## config.mk

```make
export PLATFORM = ihp-sg13g2
export DESIGN_NAME = serial_deserializer
export DESIGN_NICKNAME = d
export VERILOG_FILES = /design/src/rtl/serial_deserializer.sv
export SDC_FILE = /design/constraint.sdc
export NUM_CORES = 1
export LEC_CHECK = 0
export ABC_AREA = 1
export BUFFER_PORTS_ARGS = -buffer_cell sg13g2_buf_4
export CORE_MARGIN = 20
export CORE_UTILIZATION = 30
export DETAILED_ROUTE_END_ITERATION = 7
export PLACE_DENSITY = 0.57
export RECOVER_POWER = 100
export SYNTH_ARGS = -nofsm -noshare
export SYNTH_HDL_FRONTEND = slang
export SYNTH_SLANG_ARGS = --single-unit
```

## constraint.sdc

```tcl
create_clock -name clk -period 0.9 [get_ports clk]
set_clock_uncertainty 0.05 [all_clocks]
set_input_delay 0.18 -clock clk [delete_from_list [all_inputs] [get_ports clk]]
set_output_delay 0.18 -clock clk [all_outputs]
set_load 0.01 [all_outputs]
```

## src/rtl/serial_deserializer.sv

```systemverilog
// Serial-to-parallel receiver: frames LSB/MSB-first bit streams into WIDTH-bit
// words and presents them on a one-entry valid/ready buffer with sticky error flags.
module serial_deserializer #(
  parameter int WIDTH = 4
) (
  input  logic             clk,
  input  logic             rst,
  input  logic             sin,
  input  logic             sin_valid,
  input  logic             frame_start,
  input  logic             msb_first,
  input  logic             clr_err,
  output logic [WIDTH-1:0] dout,
  output logic             dout_valid,
  input  logic             dout_ready,
  output logic             busy,
  output logic             overrun,
  output logic             frame_err
);
  localparam int CW = $clog2(WIDTH + 1);

  typedef enum logic {IDLE, RECV} state_t;

  state_t           state_q, state_d;
  logic [WIDTH-1:0] sr_q, sr_d;
  logic [CW-1:0]    cnt_q, cnt_d;
  logic             dir_q, dir_d;
  logic [WIDTH-1:0] dout_q, dout_d;
  logic             dv_q, dv_d;
  logic             ovr_q, ovr_d;
  logic             ferr_q, ferr_d;

  logic             start, accept, complete, dir_eff;
  logic [WIDTH-1:0] base, word;
  logic [CW-1:0]    cnt_inc;

  // State register
  always_ff @(posedge clk or negedge rst) begin
    if (!rst) state_q <= IDLE;
    else      state_q <= state_d;
  end

  // Next-state logic; a restart inside RECV simply stays in RECV
  always_comb begin
    state_d = state_q;
    case (state_q)
      IDLE:    if (start)    state_d = RECV;
      RECV:    if (complete) state_d = IDLE;
      default: state_d = IDLE;
    endcase
  end

  // Output logic
  always_comb begin
    busy = (state_q == RECV);
  end

  // A start bit always begins from an empty register with the freshly sampled direction
  always_comb begin
    start    = sin_valid & frame_start;
    accept   = sin_valid & (start | (state_q == RECV));
    dir_eff  = start ? msb_first : dir_q;
    base     = start ? '0 : sr_q;
    word     = dir_eff ? {base[WIDTH-2:0], sin} : {sin, base[WIDTH-1:1]};
    cnt_inc  = start ? CW'(1) : cnt_q + CW'(1);
    complete = accept & (cnt_inc == CW'(WIDTH));
  end

  always_comb begin
    sr_d   = sr_q;
    cnt_d  = cnt_q;
    dir_d  = dir_q;
    dout_d = dout_q;
    dv_d   = dv_q;
    ovr_d  = ovr_q & ~clr_err;
    ferr_d = ferr_q & ~clr_err;
    if (accept) begin
      sr_d  = word;
      cnt_d = complete ? '0 : cnt_inc;
      dir_d = dir_eff;
    end
    if (start && state_q == RECV) ferr_d = 1'b1;
    // A completed word lands only if the buffer is empty or drained on this edge
    if (complete) begin
      if (!dv_q || dout_ready) begin
        dout_d = word;
        dv_d   = 1'b1;
      end else begin
        ovr_d  = 1'b1;
      end
    end else if (dv_q && dout_ready) begin
      dv_d = 1'b0;
    end
  end

  always_ff @(posedge clk or negedge rst) begin
    if (!rst) begin
      sr_q   <= '0;
      cnt_q  <= '0;
      dir_q  <= 1'b0;
      dout_q <= '0;
      dv_q   <= 1'b0;
      ovr_q  <= 1'b0;
      ferr_q <= 1'b0;
    end else begin
      sr_q   <= sr_d;
      cnt_q  <= cnt_d;
      dir_q  <= dir_d;
      dout_q <= dout_d;
      dv_q   <= dv_d;
      ovr_q  <= ovr_d;
      ferr_q <= ferr_d;
    end
  end

  assign dout       = dout_q;
  assign dout_valid = dv_q;
  assign overrun    = ovr_q;
  assign frame_err  = ferr_q;

endmodule

```

* Word-level counts from Yosys, hierarchy flattened
Cells that the tools add are included.
Cells by class: equality and inequality tests 2, $add $sub $neg 1, reduce and logical (&&, ||, !) cells 7, bitwise logic cells 8, multiplexer cells 14
Operator list (count):
- $mux W1 | 9
- $mux W4 | 2
- $mux W3 | 2
- $and A1 B1 Y1 | 5
- $reduce_and A2 Y1 | 2
- $add A3 B1 Y3 const B | 1
- $eq A3 B3 Y1 const B | 1
- $logic_and A1 B1 Y1 | 2
- $ne A2 B1 Y1 const B | 1
- $not A1 Y1 | 2
- $pmux W1 S2 | 1
- $reduce_bool A2 Y1 | 1
- $logic_not A1 Y1 | 1
- $logic_or A1 B1 Y1 | 1
- $or A1 B1 Y1 | 1
Word-level totals: bits in registers 16, logic and storage cells 40, output and inout bits 8

* Longest topological paths before layout
Gate-level depths: netlist of the first run.
depth after elaboration 6, mapped depth 7, mapped depth without buffers 7

* Worst setup path after synthesis of the first run
Ideal clock, no wire load.
kind register to register, start register state_q, in the netlist busy, end register dout_q[2], in the netlist dout[2], data arrival time 0.636 ns, path slack 0.094 ns, required time 0.731 ns, stages on the path, launching flop included 7, clock period less this slack 0.806 ns, cells stage by stage dfrbpq_1 o21ai_1 buf_4 inv_8 nand3_1 nand2_1 nand2_1
On the way: longest elaborated chain between the ends 4
RTL lines:
- start: declaration | line 24 | state_t state_q, state_d;
- start signal: assignment | line 40 | else state_q <= state_d;
- $or A1 B1 Y1 | line 61 | accept = sin_valid & (start | (state_q == RECV));
- $and A1 B1 Y1 | line 61
- $and A1 B1 Y1 | line 66 | complete = accept & (cnt_inc == CW'(WIDTH));
- $reduce_and A2 Y1 (no source line)
- end signal: assignment | line 109 | dout_q <= dout_d;
- end: declaration | line 28 | logic [WIDTH-1:0] dout_q, dout_d;
No other way between the ends. A chain may end at the register's enable or synchronous reset.

* Worst setup path in the final report of the first run
start register state_q, in the netlist busy, end register dv_q, in the netlist dout_valid
On the way: longest elaborated chain between the ends 5, elaborated cells between the ends (all ways) 7
RTL lines:
- $or A1 B1 Y1 * | line 61
- $and A1 B1 Y1 * | line 61
- $and A1 B1 Y1 * | line 66
- $ne A2 B1 Y1 (no source line) or $reduce_bool A2 Y1 (tied branches)
- $reduce_and A2 Y1 (no source line)
- end signal: assignment | line 110 | dv_q <= dv_d;
- end: declaration | line 29 | logic dv_q, dv_d;
Every way passes the cells marked *; elsewhere a longest branch is shown, timed or not.

==> out/metrics.yaml, run 1 <==
run_status:
  outcome: "finished, final reports clean"
setup_path:
  path_cells: "o21ai_1 > buf_8 > inv_8 > nand3_1 > buf_1 > nand2_1"
  critPathRequiredTime_ns: 0.93
  rr_worst_depth: 6
  cp_max_fo: 6
  r2r-end: "dout_valid$_DFFE_PN0P_"
  cp-start-kind: "flip-flop"
  cp-end-kind: "flip-flop"
  cp_slowest_stage_delay_ns: 0.20
  cp_slowest_cell: "dfrbpq_2"
  r2r-start: "busy$_DFF_PN0_"
  crit_type: "flip-flop to flip-flop"
  path_buf_inv: 3
  cpLargestDelayFamily: "buffers and inverters"
  rrSetupSlack_ns: 0.03
  critical_path_arrival_ns: 0.90
clock_network:
  cts_root_buffer: "buf_2"
  insertion_delay_ns: 0.19
  cts.clk_slew.worst_paths_ns: 0.05
  cts_sinks: 16
  htree_levels: 2
  holdBufCountCts: 0
  cts_tree: "done"
  clk_path_buf_depth: 2
  numCtsBuffers: 5
timing:
  fanout_violations: 0
  rsz0062_at_grt: "yes"
  layout_min_cycle_time_ns: 0.8745
  setup_violations: 0
  holdWs_ns: 0.09620
  slew_headroom_pct: 90.56
  max_freq_ghz: 1.144
  finalSetupTns_ns: 0
  timing.final.crit_share_pct: 97.17
  worst_slew_pin_slew_ns: 0.2367
  finalHoldViolCount: 0
  drv_slew: 0
global_route:
  antenna_found_initial: 0
  track_usage_pct: 3.396
  grt_first_pass_wirelength_um: 3880
  grt_pass1_vias: 621
  grt-ovfl-total: 0
  grt_max_degree: 9
layout:
  multi_input_area_um2: 495.3
  drive_gt1_share_pct: 22.32
  final_cell_count_no_fill: 112
  nNetsFinal: 122
  area_growth_pct: 21.51
  ff_latch_area_um2: 787.5
  fillers: 284
  design_area_mm2: 0.001660
  insertedDiodeCount: 0
placed_design:
  place.port_buffers: 15
  dpl.cell_count: 106
  placed_area_mm2: 0.001633
  dp_hpwl_um: 1972
  gp_congestion: 0.4870
power:
  p_leak_nw: 173.5
  vdd_drop_max_v: 0.007067
  p_per_area_mw_per_mm2: 1271
synth:
  synth_area_per_cell_um2: 16.26
  syn-cell-area_mm2: 0.001366
  netlist.area_leader.share_pct: 57.37
  yosysMostFrequentCell: "nand2_1"
  synth_ff_type: "dfrbpq_1"
  seq_area_frac_synth_pct: 57.37
  synthesis.instances: 84
  synth_cell_type_count: 16
  synthesis.nets: 92
  yosys-top-cells-area: "dfrbpq_1 57%, nand2_1 15%, o21ai_1 4.6%"
  synth-seq-cells: 16
  synth.largest_area_cell: "dfrbpq_1"
  yosys-top-cells-count: "28 x nand2_1, 16 x dfrbpq_1, 7 x inv_1, 7 x o21ai_1, 6 x a21oi_1"
  yosys_warnings: 1
floorplan:
  rows: 17
  die_w_um: 107.5
  num_tap_cells: 0
  fp.dieArea_mm2: 0.01155
  ios: 16
  initial_core_util_pct: 31.64
  fp.dieH_um: 107.5
  coreArea_mm2: 0.004318
route:
  wl_um: 2430
  num_vias: 617
  post_drt_wl_per_cell_um: 21.70
  vias_per_cell: 5.509
  drc: 0
  wl_metal3_um: 1131
  drtPass1Iterations: 4
  drt_iter0_drc: 65
  metal2_length_um: 1271
  antenna_left: 0
  wl_metal4_um: 27
run:
  drv_cap: 0
hold_path:
  min_to: "overrun$_DFF_PN0_"
  holdPathStages: 2
  hold_path.class: "input pin to flip-flop"
  min_from: "clr_err"
-- state kept, by name (all words and copies together), names as in the netlist --
signal and count:
dir_q 1, dout_valid 1, frame_err 1, overrun 1, cnt_q 3, busy 1
sr_q 4, dout 4
-- power by group --
group          internal [W]  switching (W)
Sequential          0.00128      0.0000813
Clock              0.000110       0.000156
Combinational      0.000217       0.000263
-- final cells by class --
class                      instances  share of cell area [%]
inverter                           8                   3.497
timing repair buffer              25                   16.50
multi-input combinational         58                   29.84
clock buffer                       5                   2.732
sequential                        16                   47.43
-- what timing repair did --
item | CTS | global route
setup buffers | 0 | 1
endpoints found under the setup margin | 0 | 7
gates resized for setup | 0 | 5
-- per-layer routing --
layer   vias up  global-route usage, %  part of all wire (%)
Metal1      337                      -                     -
Metal2      269                  8.626                    52
Metal3       11                  5.366                    47
Metal4        0                      0                   1.1
Metal5        -                      0                     0
-- stage by stage --
step | util [%] | total power, W | worst slack [ns]
2_1_floorplan | - | 0.001625 | 0.09448
3_3_place_gp | 37.82 | 0.001918 | -0.01706
3_5_place_dp | 37.82 | 0.001925 | -0.01650
4_1_cts | 38.87 | 0.002186 | 0.03912
5_1_grt | 38.45 | 0.002235 | -0.03418
6_report | 38.45 | 0.002110 | 0.02550
-- logic make-up (layout without fill, tap and decap cells) --
family / Yosys count / after routing / synth area share [%]
flip-flops: 16 / 16 / 57.37
AO/OA/AOI/OAI: 14 / 14 / 9.562
buffers and inverters: 10 / 38 / 6.906
AND/OR/NAND/NOR: 44 / 44 / 26.16
-- worst register-to-register path: cells and delay by family (launching register included) --
kind,cells,stage delay [ns]
buffers and inverters,3,0.24
DFF,1,0.20
and+or+nand+nor,2,0.19
AOI/OAI and AO/OA,1,0.08
-- how the worst max path moves through the flow --
| stage | startpoint | endpoint | depth (start not counted) |
|---|---|---|---|
| 2_1_floorplan | busy$_DFF_PN0_ | dout[2]$_DFFE_PN0P_ | 6 |
| 3_3_place_gp | frame_start | dout[0]$_DFFE_PN0P_ | 7 |
| 3_5_place_dp | frame_start | dout[0]$_DFFE_PN0P_ | 7 |
| 4_1_cts | cnt_q[2]$_DFFE_PN0P_ | dout[0]$_DFFE_PN0P_ | 6 |
| 5_1_grt | busy$_DFF_PN0_ | dout[0]$_DFFE_PN0P_ | 6 |
| 6_report | busy$_DFF_PN0_ | dout_valid$_DFFE_PN0P_ | 6 |
-- cells in the final DEF, fill, tap and decap left out, types with 2 or more instances in the layout --
cell type	count
a21oi_1	6
buf_1	12
buf_2	7
buf_4	6
dfrbpq_1	14
dfrbpq_2	2
dlygate4sd1_1	4
inv_1	6
nand2_1	27
nand2_2	4
nand3_1	5
nor2_1	3
o21ai_1	7
Note: power is estimated with default switching activity, not from simulation.
==> inputs of run 2 (changes only) <==
--- a/config.mk
+++ b/config.mk
@@ -7,10 +7,10 @@
 export LEC_CHECK = 0
 export ABC_AREA = 1
 export BUFFER_PORTS_ARGS = -buffer_cell sg13g2_buf_4
-export CORE_MARGIN = 20
-export CORE_UTILIZATION = 30
+export CORE_AREA = 20 20 83 86
 export DETAILED_ROUTE_END_ITERATION = 7
-export PLACE_DENSITY = 0.57
+export DIE_AREA = 0 0 103 106
+export PLACE_DENSITY = 0.63
 export RECOVER_POWER = 100
 export SYNTH_ARGS = -nofsm -noshare
 export SYNTH_HDL_FRONTEND = slang
==> out/metrics.yaml, run 2 (synthesized netlist as in run 1, its figures left out) <==
run_status:
  outcome: "finished, final reports clean"
clock_network:
  numCtsBuffers: 5
  cts_root_buffer: "buf_2"
  holdBufCountCts: 0
  insertion_delay_ns: 0.19
  cts_tree: "done"
  cts.clk_slew.worst_paths_ns: 0.05
  cts_sinks: 16
  clk_path_buf_depth: 2
  htree_levels: 2
setup_path:
  r2r-start: "busy$_DFF_PN0_"
  crit_end: "dout[0]$_DFFE_PN0P_"
  cp_num_cells: 7
  path_buf_inv: 3
  cp_common_cell: "nand2_1"
  critPathRequiredTime_ns: 0.92
  rr_worst_depth: 7
  critPathLaunch: "busy$_DFF_PN0_"
  cp-start-kind: "flip-flop"
  cp_slowest_cell: "dfrbpq_2"
  path_cells: "o21ai_1 > buf_8 > inv_8 > nand3_1 > buf_4 > nand2_1 > nand2_1"
  rrSetupSlack_ns: 0.05
  r2r-end: "dout[0]$_DFFE_PN0P_"
  cpLargestDelayFamily: "buffers and inverters"
  crit_type: "flip-flop to flip-flop"
  critical_path_arrival_ns: 0.88
  cp_slowest_stage_delay_ns: 0.20
  cp-end-kind: "flip-flop"
  cp_max_fo: 6
floorplan:
  die_w_um: 103
  fp.dieArea_mm2: 0.01092
  ios: 16
  initial_core_util_pct: 36.20
  fp.dieH_um: 106
  coreArea_mm2: 0.003774
  rows: 16
  num_tap_cells: 0
placed_design:
  dp_hpwl_um: 1895
  place_ws_ns: -0.02447
  place.port_buffers: 15
  gp_congestion: 0.4920
route:
  vias_per_cell: 5.412
  drt_iter0_drc: 54
  wl_um: 2383
  antenna_left: 0
  drc: 0
  num_vias: 617
  drtPass1Iterations: 4
  post_drt_wl_per_cell_um: 20.90
global_route:
  antenna_found_initial: 0
  grt_pass1_vias: 616
  track_usage_pct: 3.420
  grt_max_degree: 9
  grt-ovfl-total: 0
  grt_first_pass_wirelength_um: 3758
layout:
  insertedDiodeCount: 0
  nNetsFinal: 124
  layout_common_cells: "27 x nand2_1, 14 x dfrbpq_1, 10 x buf_1"
  fillers: 233
  drive_gt1_share_pct: 22.81
  final_common_cell: "nand2_1"
  ff_latch_area_um2: 787.5
  area_growth_pct: 25.76
  multi_input_area_um2: 495.3
power:
  vdd_drop_max_v: 0.006739
  p_sw_w: 0.0005034
  sw_frac_of_total_pct: 23.45
  combPwrFrac_pct: 24.2
  power_frac_seq_pct: 63.2
  fin_total_pwr_w: 0.002147
  p_per_area_mw_per_mm2: 1249
  p_leak_nw: 137.4
  p_int_w: 0.001643
  clkPwrFrac_pct: 12.6
timing:
  slew_headroom_pct: 90.94
  fanout_violations: 0
  setup_violations: 0
  drv_slew: 0
  finalHoldViolCount: 0
  holdWs_ns: 0.1096
  finalSetupTns_ns: 0
  worst_slew_pin_slew_ns: 0.2271
  timing.final.crit_share_pct: 94.94
  rsz0062_at_grt: "yes"
  layout_min_cycle_time_ns: 0.8545
  fin_ws_ns: 0.04553
  max_freq_ghz: 1.170
run:
  drv_cap: 0
hold_path:
  hold_path.class: "input pin to flip-flop"
  min_from: "clr_err"
==> run 2: power groups by stage <==
| stage | Combinational, W | Clock [W] | Sequential [W] |
|---|---|---|---|
| finish | 0.000520 | 0.000270 | 0.00136 |
| global route | 0.000593 | 0.000305 | 0.00137 |
| CTS | 0.000552 | 0.000280 | 0.00136 |
| detailed placement | 0.000552 | 0 | 0.00137 |
| global placement | 0.000542 | 0 | 0.00137 |
| floorplan | 0.000240 | 0 | 0.00138 |
==> run 2: what timing repair did <==
item,in CTS,in global routing
gates resized for setup,0,5
setup buffers,0,4
setup endpoints to repair,0,5
==> run 2: area by class of cell <==
cell class | count | share of cell area [%]
Sequential cell | 16 | 45.83
Multi-Input combinational cell | 58 | 28.83
Clock buffer | 5 | 2.640
Inverter | 8 | 3.379
Timing Repair Buffer | 27 | 19.32
==> run 2: through the flow <==
step,instance area [µm²],utilization (%),std cells
2_1_floorplan,1366,-,84
3_3_place_gp,1649,43.70,106
3_5_place_dp,1649,43.70,106
4_1_cts,1695,44.90,111
5_1_grt,1718,45.53,114
6_report,1718,45.53,114
==> run 2: worst min-delay path by stage <==
| stage | end | slack (ns) | cells past startpoint |
|---|---|---|---|
| after floorplan | overrun$_DFF_PN0_ | 0.21 | 1 |
| after global placement | frame_err$_DFF_PN0_ | 0.23 | 2 |
| after detailed placement | frame_err$_DFF_PN0_ | 0.24 | 2 |
| after CTS | overrun$_DFF_PN0_ | 0.10 | 2 |
| after global routing | overrun$_DFF_PN0_ | 0.1 | 2 |
| final | overrun$_DFF_PN0_ | 0.11 | 2 |
==> run 2: layer usage <==
metal	vias up	part of all wire, %	global-route usage (%)	wire, µm
Metal1	340	-	-	-
Metal2	268	49	8.598	1178
Metal3	9	48	5.530	1139
Metal4	0	2.7	0	64
Metal5	-	0	0	0
==> inputs of run 3 (changes only) <==
--- a/config.mk
+++ b/config.mk
@@ -7,11 +7,13 @@
 export LEC_CHECK = 0
 export ABC_AREA = 1
 export BUFFER_PORTS_ARGS = -buffer_cell sg13g2_buf_4
+export CAP_MARGIN = 5
 export CORE_AREA = 20 20 83 86
 export DETAILED_ROUTE_END_ITERATION = 7
 export DIE_AREA = 0 0 103 106
 export PLACE_DENSITY = 0.63
-export RECOVER_POWER = 100
+export RECOVER_POWER = 50
+export REMOVE_ABC_BUFFERS = 1
 export SYNTH_ARGS = -nofsm -noshare
 export SYNTH_HDL_FRONTEND = slang
 export SYNTH_SLANG_ARGS = --single-unit
==> out/metrics.yaml, run 3 (synthesized netlist as in run 1, its figures left out) <==
timing:
  setup_violations: 0
  holdWs_ns: 0.1035
  drv_slew: 0
  max_freq_ghz: 1.152
  finalSetupTns_ns: 0
  layout_min_cycle_time_ns: 0.8678
  fanout_violations: 0
  rsz0062_at_grt: "yes"
  finalHoldViolCount: 0
  timing.final.crit_share_pct: 96.43
  slew_headroom_pct: 91.08
  worst_slew_pin_slew_ns: 0.2236
hold_path:
  holdPathStages: 2
  hold_path.class: "input pin to flip-flop"
  min_to: "overrun$_DFF_PN0_"
  min_from: "clr_err"
clock_network:
  insertion_delay_ns: 0.18
  cts_root_buffer: "buf_2"
  clk_path_buf_depth: 2
  htree_levels: 2
  cts_tree: "done"
  cts_sinks: 16
  numCtsBuffers: 5
  cts.clk_slew.worst_paths_ns: 0.05
  holdBufCountCts: 0
floorplan:
  fp.dieArea_mm2: 0.01092
  ios: 16
  die_w_um: 103
  rows: 16
  num_tap_cells: 0
  coreArea_mm2: 0.003774
  initial_core_util_pct: 36.20
  fp.dieH_um: 106
global_route:
  grt_pass1_vias: 675
  grt-ovfl-total: 0
  track_usage_pct: 3.391
  grt_max_degree: 9
  antenna_found_initial: 0
  grt_first_pass_wirelength_um: 3852
route:
  drt_iter0_drc: 16
  antenna_left: 0
  vias_per_cell: 5.664
  drc: 0
  drtPass1Iterations: 4
  wl_um: 2413
  post_drt_wl_per_cell_um: 21.35
  num_vias: 640
layout:
  nNetsFinal: 123
  final_cell_count_no_fill: 113
  multi_input_area_um2: 502.6
  layout_common_cells: "25 x nand2_1, 17 x buf_4, 14 x dfrbpq_1"
  design_area_mm2: 0.001745
  drive_gt1_share_pct: 32.74
  fillers: 228
  area_growth_pct: 27.76
  ff_latch_area_um2: 787.5
  final_common_cell: "nand2_1"
  insertedDiodeCount: 0
placed_design:
  gp_congestion: 0.5050
  dpl.cell_count: 105
  placed_area_mm2: 0.001644
  dp_hpwl_um: 1872
  place.port_buffers: 15
setup_path:
  rrSetupSlack_ns: 0.03
  cp_max_fo: 5
  cp-end-kind: "flip-flop"
  critical_path_arrival_ns: 0.88
  rr_worst_depth: 7
  cp-start-kind: "flip-flop"
  crit_type: "flip-flop to flip-flop"
  r2r-end: "dout[2]$_DFFE_PN0P_"
  r2r-start: "busy$_DFF_PN0_"
  critPathRequiredTime_ns: 0.92
power:
  p_leak_nw: 137.3
  fin_total_pwr_w: 0.002209
  p_per_area_mw_per_mm2: 1265
  vdd_drop_max_v: 0.01423
run:
  drv_cap: 0
run_status:
  outcome: "finished, final reports clean"
-- run 3: cell count changes in the layout (fill, tap and decap cells not counted), sizes merged --
cell,change
dlygate4sd1,-6
buf,+5
-- run 3: power breakdown --
group          internal [W]  switching (W)
Clock              0.000110       0.000149
Sequential          0.00128      0.0000880
Combinational      0.000308       0.000271
-- run 3: cell type report --
cell class	instances	area share, %
inverters	8	3.326
multi-input cells	58	28.79
clock buffers	5	2.599
flip-flops and latches	16	45.11
repair buffers	26	20.17
-- run 3: stage by stage --
step	util, %	setup WS, ns
after floorplan	-	-0.1015
after global placement	43.56	-0.01426
after detailed placement	43.56	-0.04424
after CTS	44.76	0.003083
after global routing	46.25	-0.02268
final	46.25	0.03217
-- run 3: layer usage --
metal,vias to the layer above,track usage (%),wire [µm]
Metal3,14,6.122,1250
Metal2,288,7.632,1130
Metal1,338,-,-
Metal5,-,0,0
Metal4,0,0,32
-- run 3: worst max path at each step --
stage                        start                  end  depth (start not counted)
global route        busy$_DFF_PN0_  dout[2]$_DFFE_PN0P_                          7
detailed placement     frame_start  dout[0]$_DFFE_PN0P_                          7
global placement       frame_start  dout[3]$_DFFE_PN0P_                          7
CTS                 busy$_DFF_PN0_  dout[0]$_DFFE_PN0P_                          6
finish              busy$_DFF_PN0_  dout[2]$_DFFE_PN0P_                          7
floorplan           busy$_DFF_PN0_  dout[0]$_DFFE_PN0P_                          5
-- run 3: what timing repair did --
action | CTS | global route
setup buffers | 0 | 3
resized for setup | 0 | 9
endpoints found under the setup margin | 0 | 9
-- run 3: critical path, stage by stage (launching register included) --
cell,delay [ns]
dfrbpq_2,0.20
o21ai_1,0.13
buf_8,0.12
inv_8,0.02
nand3_1,0.04
buf_4,0.11
nand2_1,0.05
nand2_1,0.04
